**src/rtl/uart_tx.sv**
```systemverilog
// Register-mapped 8N1 UART transmitter with a small byte FIFO.
// Bridge sees DATA/CTRL/DIV/STATUS; tx is a registered serial line.
module uart_tx #(
    parameter int          FIFO_DEPTH = 4,
    parameter logic [15:0] DIV_RESET  = 16'd8
) (
    input  logic        clk,
    input  logic        rst,
    input  logic [1:0]  Addr,
    input  logic        Write_Enabled,
    input  logic [31:0] Data_In,
    output logic [31:0] Data_Out,
    output logic        INT_REQ,
    output logic        tx
);

    localparam int AW = $clog2(FIFO_DEPTH);
    localparam int CW = $clog2(FIFO_DEPTH + 1);

    typedef enum logic [1:0] {
        IDLE,
        START,
        DATA,
        STOP
    } state_t;

    state_t state;
    state_t state_next;

    logic [7:0]    mem [FIFO_DEPTH];
    logic [AW-1:0] wr_ptr;
    logic [AW-1:0] rd_ptr;
    logic [CW-1:0] count;

    logic        txen;
    logic        irqen;
    logic        ovf;
    logic [15:0] div;
    logic [15:0] div_lat;
    logic [15:0] baud;
    logic [2:0]  bit_cnt;
    logic [7:0]  shift;
    logic        tx_next;

    logic wr_data;
    logic wr_ctrl;
    logic wr_div;
    logic wr_status;
    logic empty;
    logic full;
    logic busy;
    logic push;
    logic pop;
    logic start_ok;
    logic bit_end;
    logic [2:0] cnt3;
    logic unused_bits;

    assign wr_data   = Write_Enabled && (Addr == 2'd0);
    assign wr_ctrl   = Write_Enabled && (Addr == 2'd1);
    assign wr_div    = Write_Enabled && (Addr == 2'd2);
    assign wr_status = Write_Enabled && (Addr == 2'd3);

    assign empty    = (count == '0);
    assign full     = (count == CW'(FIFO_DEPTH));
    assign busy     = (state != IDLE);
    assign push     = wr_data && !full;
    assign start_ok = txen && !empty;
    assign bit_end  = (baud == div_lat - 16'd1);
    // A pop only ever happens when a new frame starts.
    assign pop      = start_ok &&
                      ((state == IDLE) || ((state == STOP) && bit_end));

    assign INT_REQ     = irqen && empty && !busy;
    assign cnt3        = 3'(count);
    assign unused_bits = ^Data_In[31:16];

    always_comb begin
        Data_Out = '0;
        case (Addr)
            2'd0: Data_Out = '0;
            2'd1: Data_Out = {30'b0, irqen, txen};
            2'd2: Data_Out = {16'b0, div};
            2'd3: Data_Out = {25'b0, ovf, cnt3, empty, full, busy};
            default: Data_Out = '0;
        endcase
    end

    always_ff @(posedge clk or posedge rst) begin
        if (rst) begin
            txen  <= 1'b0;
            irqen <= 1'b0;
            div   <= DIV_RESET;
            ovf   <= 1'b0;
        end else begin
            if (wr_ctrl) begin
                txen  <= Data_In[0];
                irqen <= Data_In[1];
            end
            if (wr_div) begin
                div <= (Data_In[15:0] == 16'd0) ? 16'd1 : Data_In[15:0];
            end
            if (wr_status) begin
                ovf <= 1'b0;
            end else if (wr_data && full) begin
                ovf <= 1'b1;
            end
        end
    end

    always_ff @(posedge clk) begin
        if (push) begin
            mem[wr_ptr] <= Data_In[7:0];
        end
    end

    always_ff @(posedge clk or posedge rst) begin
        if (rst) begin
            wr_ptr <= '0;
            rd_ptr <= '0;
            count  <= '0;
        end else begin
            if (push) begin
                wr_ptr <= wr_ptr + AW'(1);
            end
            if (pop) begin
                rd_ptr <= rd_ptr + AW'(1);
            end
            if (push && !pop) begin
                count <= count + CW'(1);
            end else if (pop && !push) begin
                count <= count - CW'(1);
            end
        end
    end

    always_ff @(posedge clk or posedge rst) begin
        if (rst) begin
            state <= IDLE;
        end else begin
            state <= state_next;
        end
    end

    always_comb begin
        state_next = state;
        unique case (state)
            IDLE:  if (start_ok) state_next = START;
            START: if (bit_end) state_next = DATA;
            DATA:  if (bit_end && (bit_cnt == 3'd7)) state_next = STOP;
            STOP:  if (bit_end) state_next = start_ok ? START : IDLE;
            default: state_next = IDLE;
        endcase
    end

    always_comb begin
        tx_next = tx;
        unique case (state)
            IDLE:  tx_next = !pop;
            START: if (bit_end) tx_next = shift[0];
            DATA:  if (bit_end) tx_next = (bit_cnt == 3'd7) ? 1'b1 : shift[1];
            STOP:  if (bit_end) tx_next = !pop;
            default: tx_next = 1'b1;
        endcase
    end

    // Divisor is latched at pop so DIV writes only affect later frames.
    always_ff @(posedge clk or posedge rst) begin
        if (rst) begin
            tx      <= 1'b1;
            shift   <= '0;
            div_lat <= 16'd1;
            baud    <= '0;
            bit_cnt <= '0;
        end else begin
            tx <= tx_next;
            if (pop) begin
                shift   <= mem[rd_ptr];
                div_lat <= div;
                baud    <= '0;
                bit_cnt <= '0;
            end else if (state != IDLE) begin
                if (bit_end) begin
                    baud <= '0;
                    if (state == DATA) begin
                        shift   <= shift >> 1;
                        bit_cnt <= bit_cnt + 3'd1;
                    end
                end else begin
                    baud <= baud + 16'd1;
                end
            end
        end
    end

endmodule
```
**config.mk**
```make
export PLATFORM = asap7
export DESIGN_NAME = uart_tx
export DESIGN_NICKNAME = d
export VERILOG_FILES = /design/src/rtl/uart_tx.sv
export SDC_FILE = /design/constraint.sdc
export NUM_CORES = 1
export LEC_CHECK = 0
export BUFFER_PORTS_ARGS = -buffer_cell BUFx2_ASAP7_75t_R
export CORE_MARGIN = 3
export CORE_UTILIZATION = 35
export CORNER = TC
export DETAILED_ROUTE_END_ITERATION = 8
export GPL_TIMING_DRIVEN = 0
export PLACE_DENSITY = 0.5
export SYNTH_ARGS = -nofsm -noshare
export SYNTH_HDL_FRONTEND = slang
export SYNTH_SLANG_ARGS = --single-unit
export TNS_END_PERCENT = 20
```
**constraint.sdc**
```tcl
# times in ps, capacitances in fF
create_clock -name clk -period 710 [get_ports clk]
set_clock_uncertainty 15 [all_clocks]
set_input_delay 106.5 -clock clk [delete_from_list [all_inputs] [get_ports clk]]
set_output_delay 106.5 -clock clk [all_outputs]
set_load 2 [all_outputs]
```
# --- Yosys cells after proc, flatten, opt, wreduce, memory -nomap -nowiden ---
# Memory sizes are Yosys's and may differ from the RTL's.
# Index checks and enable logic that the tools add are counted.
word_totals:
  reg_bits: 72
  ram_bits: 32
  input_bits: 37
  output_inout_bits: 34
  elab_cells: 98
  mem_count: 1
classes:
  add_sub_neg: 7
  eq_ne: 14
  n_mux: 30
  n_reduce_logical: 33
mem_list:
  columns: ["memory", "words", "word_bits", "read_ports", "rd_clocked_by_memory_dff", "wr", "line", "text"]
  rows:
  - ["mem", 4, 8, 1, 0, 1, "30", "logic [7:0] mem [FIFO_DEPTH];"]
op_table:
  columns: ["cell", "count"]
  rows:
  - ["$pmux W32 S4", 1]
  - ["$mux W16", 4]
  - ["$mux W8", 4]
  - ["$mux W3", 6]
  - ["$add A16 B1 Y16 const B", 1]
  - ["$eq A16 B16 Y1", 1]
  - ["$logic_not A16 Y1", 1]
  - ["$sub A16 B1 Y16 const B", 1]
  - ["$logic_and A1 B1 Y1", 14]
  - ["$reduce_bool A2 Y1", 6]
  - ["$ne A2 B2 Y1 const B", 5]
  - ["$mux W1", 9]
  - ["$eq A2 B2 Y1 const B", 4]
  - ["$mux W2", 4]
  - ["$pmux W2 S4", 1]
  - ["$add A3 B1 Y3 const B", 2]
  - ["$eq A3 B3 Y1 const B", 2]
  - ["$reduce_and A3 Y1", 2]
  - ["$logic_not A1 Y1", 5]
  - ["$add A2 B1 Y2 const B", 2]
  - ["$eq A2 B1 Y1 const B", 2]
  - ["$logic_not A2 Y1", 2]
  - ["$pmux W1 S4", 1]
  - ["$reduce_and A4 Y1", 1]
  - ["3 further kinds", 3]

# --- Longest topological paths before layout ---
# Gate-level depths: netlist (run 1).
logic_depth:
  word_depth: 8
  depth_mapped: 11
  ltp_nobuf: 8

# --- Worst setup path before layout (run 1) ---
# Ideal clock, no wire load.
synth_path:
  path_kind: "register to register"
  startpoint: "reg div_lat[1]"
  endpoint: "reg bit_cnt[2]"
  arrival_time_ps: 419.3
  t_required_ps: 676.2
  slack_ps: 256.9
  path_stages_with_launch: 11
  path_buffers: 2
  period_less_slack_ps: 453.1
  cell_sequence: "DFFASRHQNx1 > AND4x1 > BUFx3 > AND3x1 > XNOR2x2 > OR5x1 > OR5x1 > BUFx3 > OR3x1 > XOR2x2 > AND2x2"
synth_via:
  elab_chain_len: 7
  elab_cells_between_ends: 10
synth_lines:
  columns: ["element", "line", "text"]
  rows:
  - ["from (decl)", "39", "logic [15:0] div_lat;"]
  - ["from (signal assigned)", "179", "div_lat <= div;"]
  - ["$sub A16 B1 Y16 (*)", "69", "assign bit_end = (baud == div_lat - 16'd1);"]
  - ["$eq A16 B16 Y1 (*)", "69", null]
  - ["$logic_and A1 B1 Y1", "72", "((state == IDLE) || ((state == STOP) && bit_end));"]
  - ["$logic_or A1 B1 Y1", "72", null]
  - ["$logic_and A1 B1 Y1", "71", "assign pop = start_ok &&"]
  - ["$reduce_bool A2 Y1 (no line)", null, null]
  - ["$reduce_and A3 Y1 (no line)", null, null]
  - ["to (signal assigned)", "187", "bit_cnt <= bit_cnt + 3'd1;"]
  - ["to (decl)", "41", "logic [2:0] bit_cnt;"]
# Mark *: on every way between the ends. The rest lies on a longest branch, timed or not.
# A chain may end at the register's enable or synchronous reset.

# --- Worst setup path in the final report (run 1) ---
layout_path:
  startpoint: "reg div_lat[1]"
  endpoint: "reg shift[2]"
layout_via:
  elab_chain_len: 7
  elab_cells_between_ends: 10
layout_lines:
  columns: ["element", "line", "text"]
  rows:
  - ["$sub A16 B1 Y16 (*)", "69", null]
  - ["$eq A16 B16 Y1 (*)", "69", null]
  - ["$logic_and A1 B1 Y1", "72", null]
  - ["$logic_or A1 B1 Y1", "72", null]
  - ["$logic_and A1 B1 Y1", "71", null]
  - ["$reduce_bool A2 Y1 (no line)", null, null]
  - ["$reduce_and A3 Y1 (no line)", null, null]
  - ["to (signal assigned)", "178", "shift <= mem[rd_ptr];"]
  - ["to (signal assigned)", "186", "shift <= shift >> 1;"]
  - ["to (decl)", "42", "logic [7:0] shift;"]
# Marked as above.

==> results_dict.tcl, run 1 <==
set metrics [dict create \
    drtIter0Drc 107 \
    peakVddDrop_v 0.002019 \
    pwr_density_cell_mw_per_mm2 8004 \
    tightest_slew_ps 128.9 \
    critical_path_arrival_ps 550 \
    synthTopCellsByCount "NAND2x1, DFFASRHQNx1, OA21x2" \
    syn_avg_cell_area_um2 0.1375 \
    post_cts_resized 0 \
    nNetsFinal 788 \
    die_h_um 21.53 \
    initial_core_util_pct 36.02 \
    h-tree-depth 3 \
    finalHoldViolations 0 \
    drive_above_1_share_pct 33.07 \
    synth_area_leaders "DFFASRHQNx1, DFFHQNx1, NAND2x1" \
    rsz0062_at_grt "no" \
    cp.required_ps 748 \
    grt_overflow 0 \
    timing.slew.headroom_pct 59.71 \
    setup_ws_ps 198.0 \
    cap_violations 0 \
    power_uw 785.9 \
    ys_async_sr_fraction_pct 69.23 \
    portBuffers 38 \
    avgRoutedWirePerCell_um 2.202 \
    diodes 0 \
    start_kind "flop" \
    max_freq_ghz 1.953 \
    clockBufferDepth 2 \
    power.leakage_uw 0.07039 \
    drc_errors 0 \
    hpwl_um 1501 \
    final_max_slew_viol_count 0 \
    grt_usage_pct 4.989 \
    cts-root-buf "BUFx4" \
    seq_area_um2 36.63 \
    dieArea_um2 463.5 \
    synth-warning-count 1 \
    worstHoldStart "Data_In[13]" \
    crit_fanout 10 \
    first_pass_iters 4 \
    place_congestion 0.5342 \
    die_w_um 21.53 \
    final.period_utilization_pct 72.11 \
    grt_max_degree 30 \
    clk_latency_ps 73 \
    hp-class "input pin to flop" \
    multi_input_area_um2 41.44 \
    tns_ps 0 \
    crit_type "flop to flop" \
    ant_nets 0 \
    post-synth-top-count-cell "NAND2x1" \
    yosysSeqAreaShare_pct 43.39 \
    routed_wl_um 1911 \
    setup_viol 0 \
    fin_crit_ps 512.0 \
    grt_pass1_wl_um 2946 \
    io_pins 71 \
    place_ws_ps 208.9 \
    cts_hold_buf 0 \
    r2r_start "div_lat[1]" \
    fillers 1186 \
    cts_tree "built" \
    grt_pass1_vias 5265 \
    vias_per_cell 6.695 \
    setup.worst_path.start "div_lat[1]" \
    cts_buffers 9 \
    netlist.area_leader.share_pct 32.34 \
    end_kind "flop" \
    syn_to_final_growth_pct 16.34 \
    fp.coreArea_um2 234.3 \
    clk_pin_slew_ps 39 \
    syn_inst 614 \
    postCtsSetupBuffers 0 \
    status "completed" \
    row_count 56 \
    ys_types 35 \
    clock_sinks 104 \
    synth.largest_area_cell "DFFASRHQNx1" \
    ys_ff_latch 104 \
    routed-via-count 5811 \
    synth_flop_cell "DFFASRHQNx1" \
    syn_area_um2 84.40 \
]
-- critical path, cell delays in order (launching register included) --
cell,delay [ps]
DFFASRHQNx1,91
AND4x1,51
BUFx3,33
AND3x1,29
XNOR2x2,35
OR5x1,48
OR5x2,73
NAND2x1,48
BUFx3,42
AO21x2,24
-- state kept, by name (all words and copies together) (netlist names) --
| register | flops |
|---|---|
| irqen | 1 |
| div_lat | 16 |
| ovf | 1 |
| state | 2 |
| bit_cnt | 3 |
| shift | 8 |
| wr_ptr | 2 |
| tx | 1 |
| mem | 32 |
| rd_ptr | 2 |
| txen | 1 |
| baud | 16 |
| cnt3 | 3 |
| div | 16 |
-- cell usage in the layout (no fill, tap or decap), types with 2 or more instances in the layout --
cell type / count
AOI21x1: 19
OR4x1: 6
AO211x2: 3
NAND2x1: 93
BUFx4: 9
AND3x1: 32
CKINVDCx8: 3
AND2x2: 8
NOR2x1: 24
AO21x1: 37
OAI22x1: 2
DFFASRHQNx1: 72
TIELOx1: 16
XNOR2x2: 23
OR3x1: 24
AO22x1: 2
OA211x2: 22
BUFx3: 5
OR5x1: 6
DFFHQNx1: 32
BUFx2: 82
AO21x2: 6
BUFx6f: 2
AND4x1: 9
OA21x2: 59
OAI21x1: 4
OR2x2: 7
INVx1: 52
XOR2x2: 11
TIEHIx1: 72
-- where the power goes --
| part | internal, uW | switching [uW] | total (uW) |
|---|---|---|---|
| combinational | 192 | 157 | 349 |
| sequential | 255 | 60.6 | 315 |
| clock | 46.5 | 75.0 | 122 |
| total | 494 | 292 | 786 |
-- worst paths after layout --
check / endpoint / slack [ps] / cells past startpoint
hold / removal: div[13] / 35 / 2
setup / recovery: shift[2] / 198 / 9
max in group asynchronous: div[3] / 534 / 3
hold reg to reg: div_lat[12] / 49 / 1
setup reg to reg: shift[2] / 198 / 9
min in group asynchronous: shift[3] / 39 / 2
-- cell type report --
cell class | instances | share of cell area (%)
multi-input combinational | 404 | 42.20
sequential | 104 | 37.30
buffer | 51 | 4.009
tie | 88 | 3.920
timing repair buffer | 40 | 3.415
tap | 112 | 3.326
inverter | 53 | 2.376
clock inverter | 6 | 2.079
clock buffer | 10 | 1.381
-- through the flow --
step	instance area (um^2)	cells	util [%]	hold slack, ps
finish	98.20	868	41.91	35.31
global route	98.20	868	41.91	29.37
CTS	98.20	868	41.91	32.65
detailed placement	94.80	852	40.46	50.36
global placement	94.20	850	40.20	50.60
floorplan	88.17	700	-	48.62
-- per-layer routing --
layer	vias up	GRT usage, %	wire, um
M1	2227	-	-
M2	3305	11.84	814
M3	245	9.471	891
M4	34	2.156	169
M5	0	0.8152	35
M6	0	0	0
M7	-	0	0
-- cell families (layout without fill, tap and decap cells) --
family	after synthesis	count (layout)	share of synthesized area [%]
buffers and inverters	104	160	7.411
other	2	88	0.1036
flip-flops	104	104	43.39
AND/OR/NAND/NOR	214	214	22.92
AO/OA/AOI/OAI	156	156	19.71
XOR/XNOR	34	34	6.461
Power figures use the tool's default switching activity.
==> run 2: changes to the inputs <==
- clock period: 710 -> 500 ps (I/O delays scaled with it)
==> results_dict.tcl, run 2 (synthesis results as in run 1) <==
set metrics [dict create \
    status "completed" \
    drive_above_1_share_pct 34.50 \
    layout_common_cells "NAND2x1, BUFx2, DFFASRHQNx1, TIEHIx1, OA21x2" \
    cp.required_ps 540 \
    routed_wl_um 1913 \
    first_pass_iters 4 \
    routed-via-count 5846 \
    h-tree-depth 3 \
    fp.coreArea_um2 234.3 \
    dpl_cell_area_um2 94.80 \
    clockBufferDepth 2 \
    row_count 56 \
    fin_cells 883 \
    critical_path_arrival_ps 526 \
    finalHoldViolations 0 \
    crit_fanout 10 \
    p_switching_uw 417.7 \
    die_w_um 21.53 \
    dpl.cell_count 852 \
    tightest_slew_ps 129.2 \
    fillers 1189 \
    final_common_cell "NAND2x1" \
    clk_latency_ps 73 \
    hpwl_um 1501 \
    grt_pass1_vias 5274 \
    cap_violations 0 \
    wl_m3_um 881 \
    fin_crit_ps 486.4 \
    peakVddDrop_v 0.002929 \
    diodes 0 \
    die_h_um 21.53 \
    drc_errors 0 \
    crit_type "flop to flop" \
    clk_pin_slew_ps 36 \
    grt_overflow 0 \
    pwr-share-clk_pct 15.3 \
    ant_nets 0 \
    io_pins 71 \
    dieArea_um2 463.5 \
    timing.slew.headroom_pct 59.64 \
    grt_max_degree 30 \
    pwr-share-seq_pct 39.3 \
    final_max_slew_viol_count 0 \
    p_comb_share_pct 45.4 \
    power.leakage_uw 0.07185 \
    max_freq_ghz 2.056 \
    final.period_utilization_pct 97.29 \
    drtIter0Drc 122 \
    place_congestion 0.5342 \
    reg2reg_depth 9 \
    vias_per_cell 6.621 \
    seq_area_um2 36.63 \
    hp-class "input pin to async pin" \
    pwr_density_cell_mw_per_mm2 11340 \
    m2_length_um 805 \
    grt_pass1_wl_um 2951 \
    cts_buffers 9 \
    setup_viol 0 \
    cts-root-buf "BUFx4" \
    portBuffers 38 \
    regMostFlops "mem" \
    nNetsFinal 803 \
    m4WireLength_um 183 \
    cts_tree "built" \
    largest_reg_flops 32 \
    p_int_uw 710.2 \
    setup.worst_path.start "div_lat[5]" \
    syn_to_final_growth_pct 17.83 \
    stdcell_area_um2 99.45 \
    grt_usage_pct 4.999 \
    rsz0062_at_grt "no" \
    initial_core_util_pct 36.02 \
    r2r_start "div_lat[5]" \
    multi_input_area_um2 41.49 \
    start_kind "flop" \
    avgRoutedWirePerCell_um 2.166 \
    clock_sinks 104 \
    switching_share_pct 37.03 \
    end_kind "flop" \
]
[run 2: path summary, 6_finish.rpt]
kind,end,slack [ps]
max,div_lat[6],14
min,shift[3],8
max reg2reg,div_lat[6],14
min reg2reg,div_lat[12],48
max in group asynchronous,div[3],354
min in group clk,mem[2][5],11
[run 2: power groups by stage]
stage	combinational [uW]	sequential [uW]	clock, uW
floorplan	437	444	0
CTS	502	447	176
global route	541	451	183
global placement	491	458	0
finish	512	443	173
detailed placement	497	458	0
[run 2: cell type report]
type / count / share of cell area [%]
buffer: 51 / 3.958
multi-input combinational: 404 / 41.72
timing repair buffer: 55 / 4.574
inverter: 53 / 2.346
tap: 112 / 3.284
tie: 88 / 3.870
sequential: 104 / 36.83
clock buffer: 10 / 1.363
clock inverter: 6 / 2.052
[run 2: layer usage]
metal | part of all wire, % | track usage [%]
M7 | 0 | 0
M6 | 0 | 0
M5 | 2.2 | 0.8152
M4 | 9.6 | 2.156
M3 | 46 | 9.490
M2 | 42 | 11.87
[run 2: timing repair]
action                                  CTS  global route
setup buffers                             1             6
hold endpoints to repair                  0             8
endpoints found under the setup margin    9            11
hold buffers                              0             8
gates resized for setup                   1             0
[run 2: metrics by stage]
stage	total power [uW]	hold WS [ps]	setup slack, ps	utilization (%)	TNS (ps)
3_5_place_dp	954.6	50.36	-1.066	40.46	-3.127
4_1_cts	1126	1.147	7.217	41.97	0
2_1_floorplan	881.3	48.62	46.89	-	0
6_report	1128	8.063	13.55	42.44	0
3_3_place_gp	948.6	50.60	-3.141	40.20	-16.30
5_1_grt	1175	5.788	6.929	42.44	0
[run 2: critical path, stage by stage, from the launching register on]
cell and delay, ps:
DFFASRHQNx1 89, AND4x2 60, AND4x1 37, XNOR2x2 36
OR5x1 51, OR5x2 75, AND2x4 32, BUFx2 32
NAND2x1 17, OA21x2 23
==> run 3: changes to the inputs <==
- clock period: 500 -> 490 ps (I/O delays scaled with it)
==> results_dict.tcl, run 3 (synthesis results as in run 1) <==
set metrics [dict create \
    status "completed" \
    stdcell_area_um2 99.63 \
    nNetsFinal 805 \
    io_pins 71 \
    finalHoldViolations 0 \
    peakVddDrop_v 0.002987 \
    p_comb_share_pct 45.6 \
    portBuffers 38 \
    cts_tree "built" \
    tns_ps 0 \
    cap_violations 0 \
    dpl.cell_count 852 \
    h-tree-depth 3 \
    grt_usage_pct 5.004 \
    power.leakage_uw 0.07208 \
    die_w_um 21.53 \
    regMostFlops "mem" \
    hp-class "input pin to async pin" \
    grt_max_degree 30 \
    ant_nets 0 \
    diodes 0 \
    avgRoutedWirePerCell_um 2.168 \
    reg2reg_depth 10 \
    vias_per_cell 6.621 \
    fin_cells 885 \
    setup_ws_ps 13.94 \
    p_switching_uw 426.7 \
    r2r_setup_slack_ps 14 \
    final_common_cell "NAND2x1" \
    cp.required_ps 541 \
    pwr-share-seq_pct 39.1 \
    fp.coreArea_um2 234.3 \
    crit_fanout 10 \
    routed-via-count 5860 \
    rr_endpoint "shift[2]" \
    p_int_uw 727.1 \
    cts-root-buf "BUFx4" \
    hpwl_um 1501 \
    cp_slowest_cell "OR5x2" \
    max_freq_ghz 2.101 \
    fillers 1200 \
    power_uw 1154 \
    crit_type "flop to flop" \
    fin_crit_ps 476.1 \
    drive_above_1_share_pct 34.67 \
    cts_buffers 9 \
    switching_share_pct 36.98 \
    grt_overflow 0 \
    place_congestion 0.5342 \
    pwr_density_cell_mw_per_mm2 11580 \
    syn_to_final_growth_pct 18.03 \
    r2r_start "div_lat[3]" \
    clk_pin_slew_ps 37 \
    end_kind "flop" \
    critical_path_arrival_ps 527 \
    dieArea_um2 463.5 \
    largest_reg_flops 32 \
    row_count 56 \
    tightest_slew_ps 127.6 \
    dpl_cell_area_um2 94.80 \
    layout_common_cells "NAND2x1, BUFx2, DFFASRHQNx1, TIEHIx1, OA21x2" \
    timing.slew.headroom_pct 60.13 \
    routed_wl_um 1919 \
    drtIter0Drc 116 \
    initial_core_util_pct 36.02 \
    pwr-share-clk_pct 15.3 \
    grt_pass1_vias 5302 \
    die_h_um 21.53 \
    clockBufferDepth 2 \
    rsz0062_at_grt "no" \
    grt_pass1_wl_um 2955 \
    worst_path_largest_cell_delay_ps 75 \
    clock_sinks 104 \
    final_max_slew_viol_count 0 \
    drc_errors 0 \
    clk_latency_ps 73 \
    setup_viol 0 \
    place_ws_ps -11.07 \
    crit_chain "AND4x1 > BUFx3 > AND3x1 > XNOR2x2 > OR5x1 > OR5x2 > AND2x4 > BUFx6f > OA211x2 > AO21x2" \
    first_pass_iters 4 \
    final.period_utilization_pct 97.16 \
    start_kind "flop" \
]
-- run 3: cell types whose count changed in the layout (fill, tap and decap cells not counted), sizes merged --
cell	delta
BUF	+2
-- run 3: timing repair --
action | CTS | global route
setup buffers | 2 | 7
endpoints found under the hold margin | 3 | 5
hold buffers | 3 | 5
endpoints found under the setup margin | 17 | 13
gates resized for setup | 1 | 0
-- run 3: through the flow --
step	util, %	hold slack [ps]
finish	42.51	6.452
global route	42.51	4.288
CTS	42.10	0.2791
detailed placement	40.46	50.36
global placement	40.20	50.60
floorplan	-	48.62
-- run 3: routing by layer --
metal  track usage, %  vias to the layer above  wire length [um]
M7                  0                        -                 0
M6                  0                        0                 0
M5             0.8581                        0                41
M4              2.156                       36               175
M3              9.478                      245               891
M2              11.87                     3318               811
M1                  -                     2261                 -
-- run 3: worst max-delay path by stage --
stage,from,endpoint,slack [ps],depth (start not counted)
after floorplan,div_lat[1],bit_cnt[2],37,10
after CTS,div_lat[3],div_lat[5],2,10
after detailed placement,div_lat[1],div_lat[7],-11,9
after global routing,div_lat[3],div_lat[5],1,10
final,div_lat[3],shift[2],14,10
after global placement,div_lat[1],div_lat[7],-13,9
-- run 3: power groups by stage --
stage	sequential, uW	combinational (uW)	clock [uW]
finish	451	526	176
global route	459	556	187
CTS	455	516	180
detailed placement	467	507	0
global placement	467	501	0
floorplan	453	446	0
-- run 3: critical path: cells and delay by family, from the launching register on --
kind            cells  cell delay [ps]
compound gates      2               64
xor+xnor            1               35
buf+inv             2               53
flops               1               72
simple gates        5              226
-- run 3: area by class of cell --
class	count	area, um^2	area share (%)
sequential	104	36.63	36.76
inverter	53	2.333	2.342
multi-input combinational	404	41.49	41.65
clock inverter	6	2.041	2.049
timing repair buffer	57	4.724	4.742
tap	112	3.266	3.278
tie	88	3.849	3.864
buffer	51	3.937	3.951
clock buffer	10	1.356	1.361
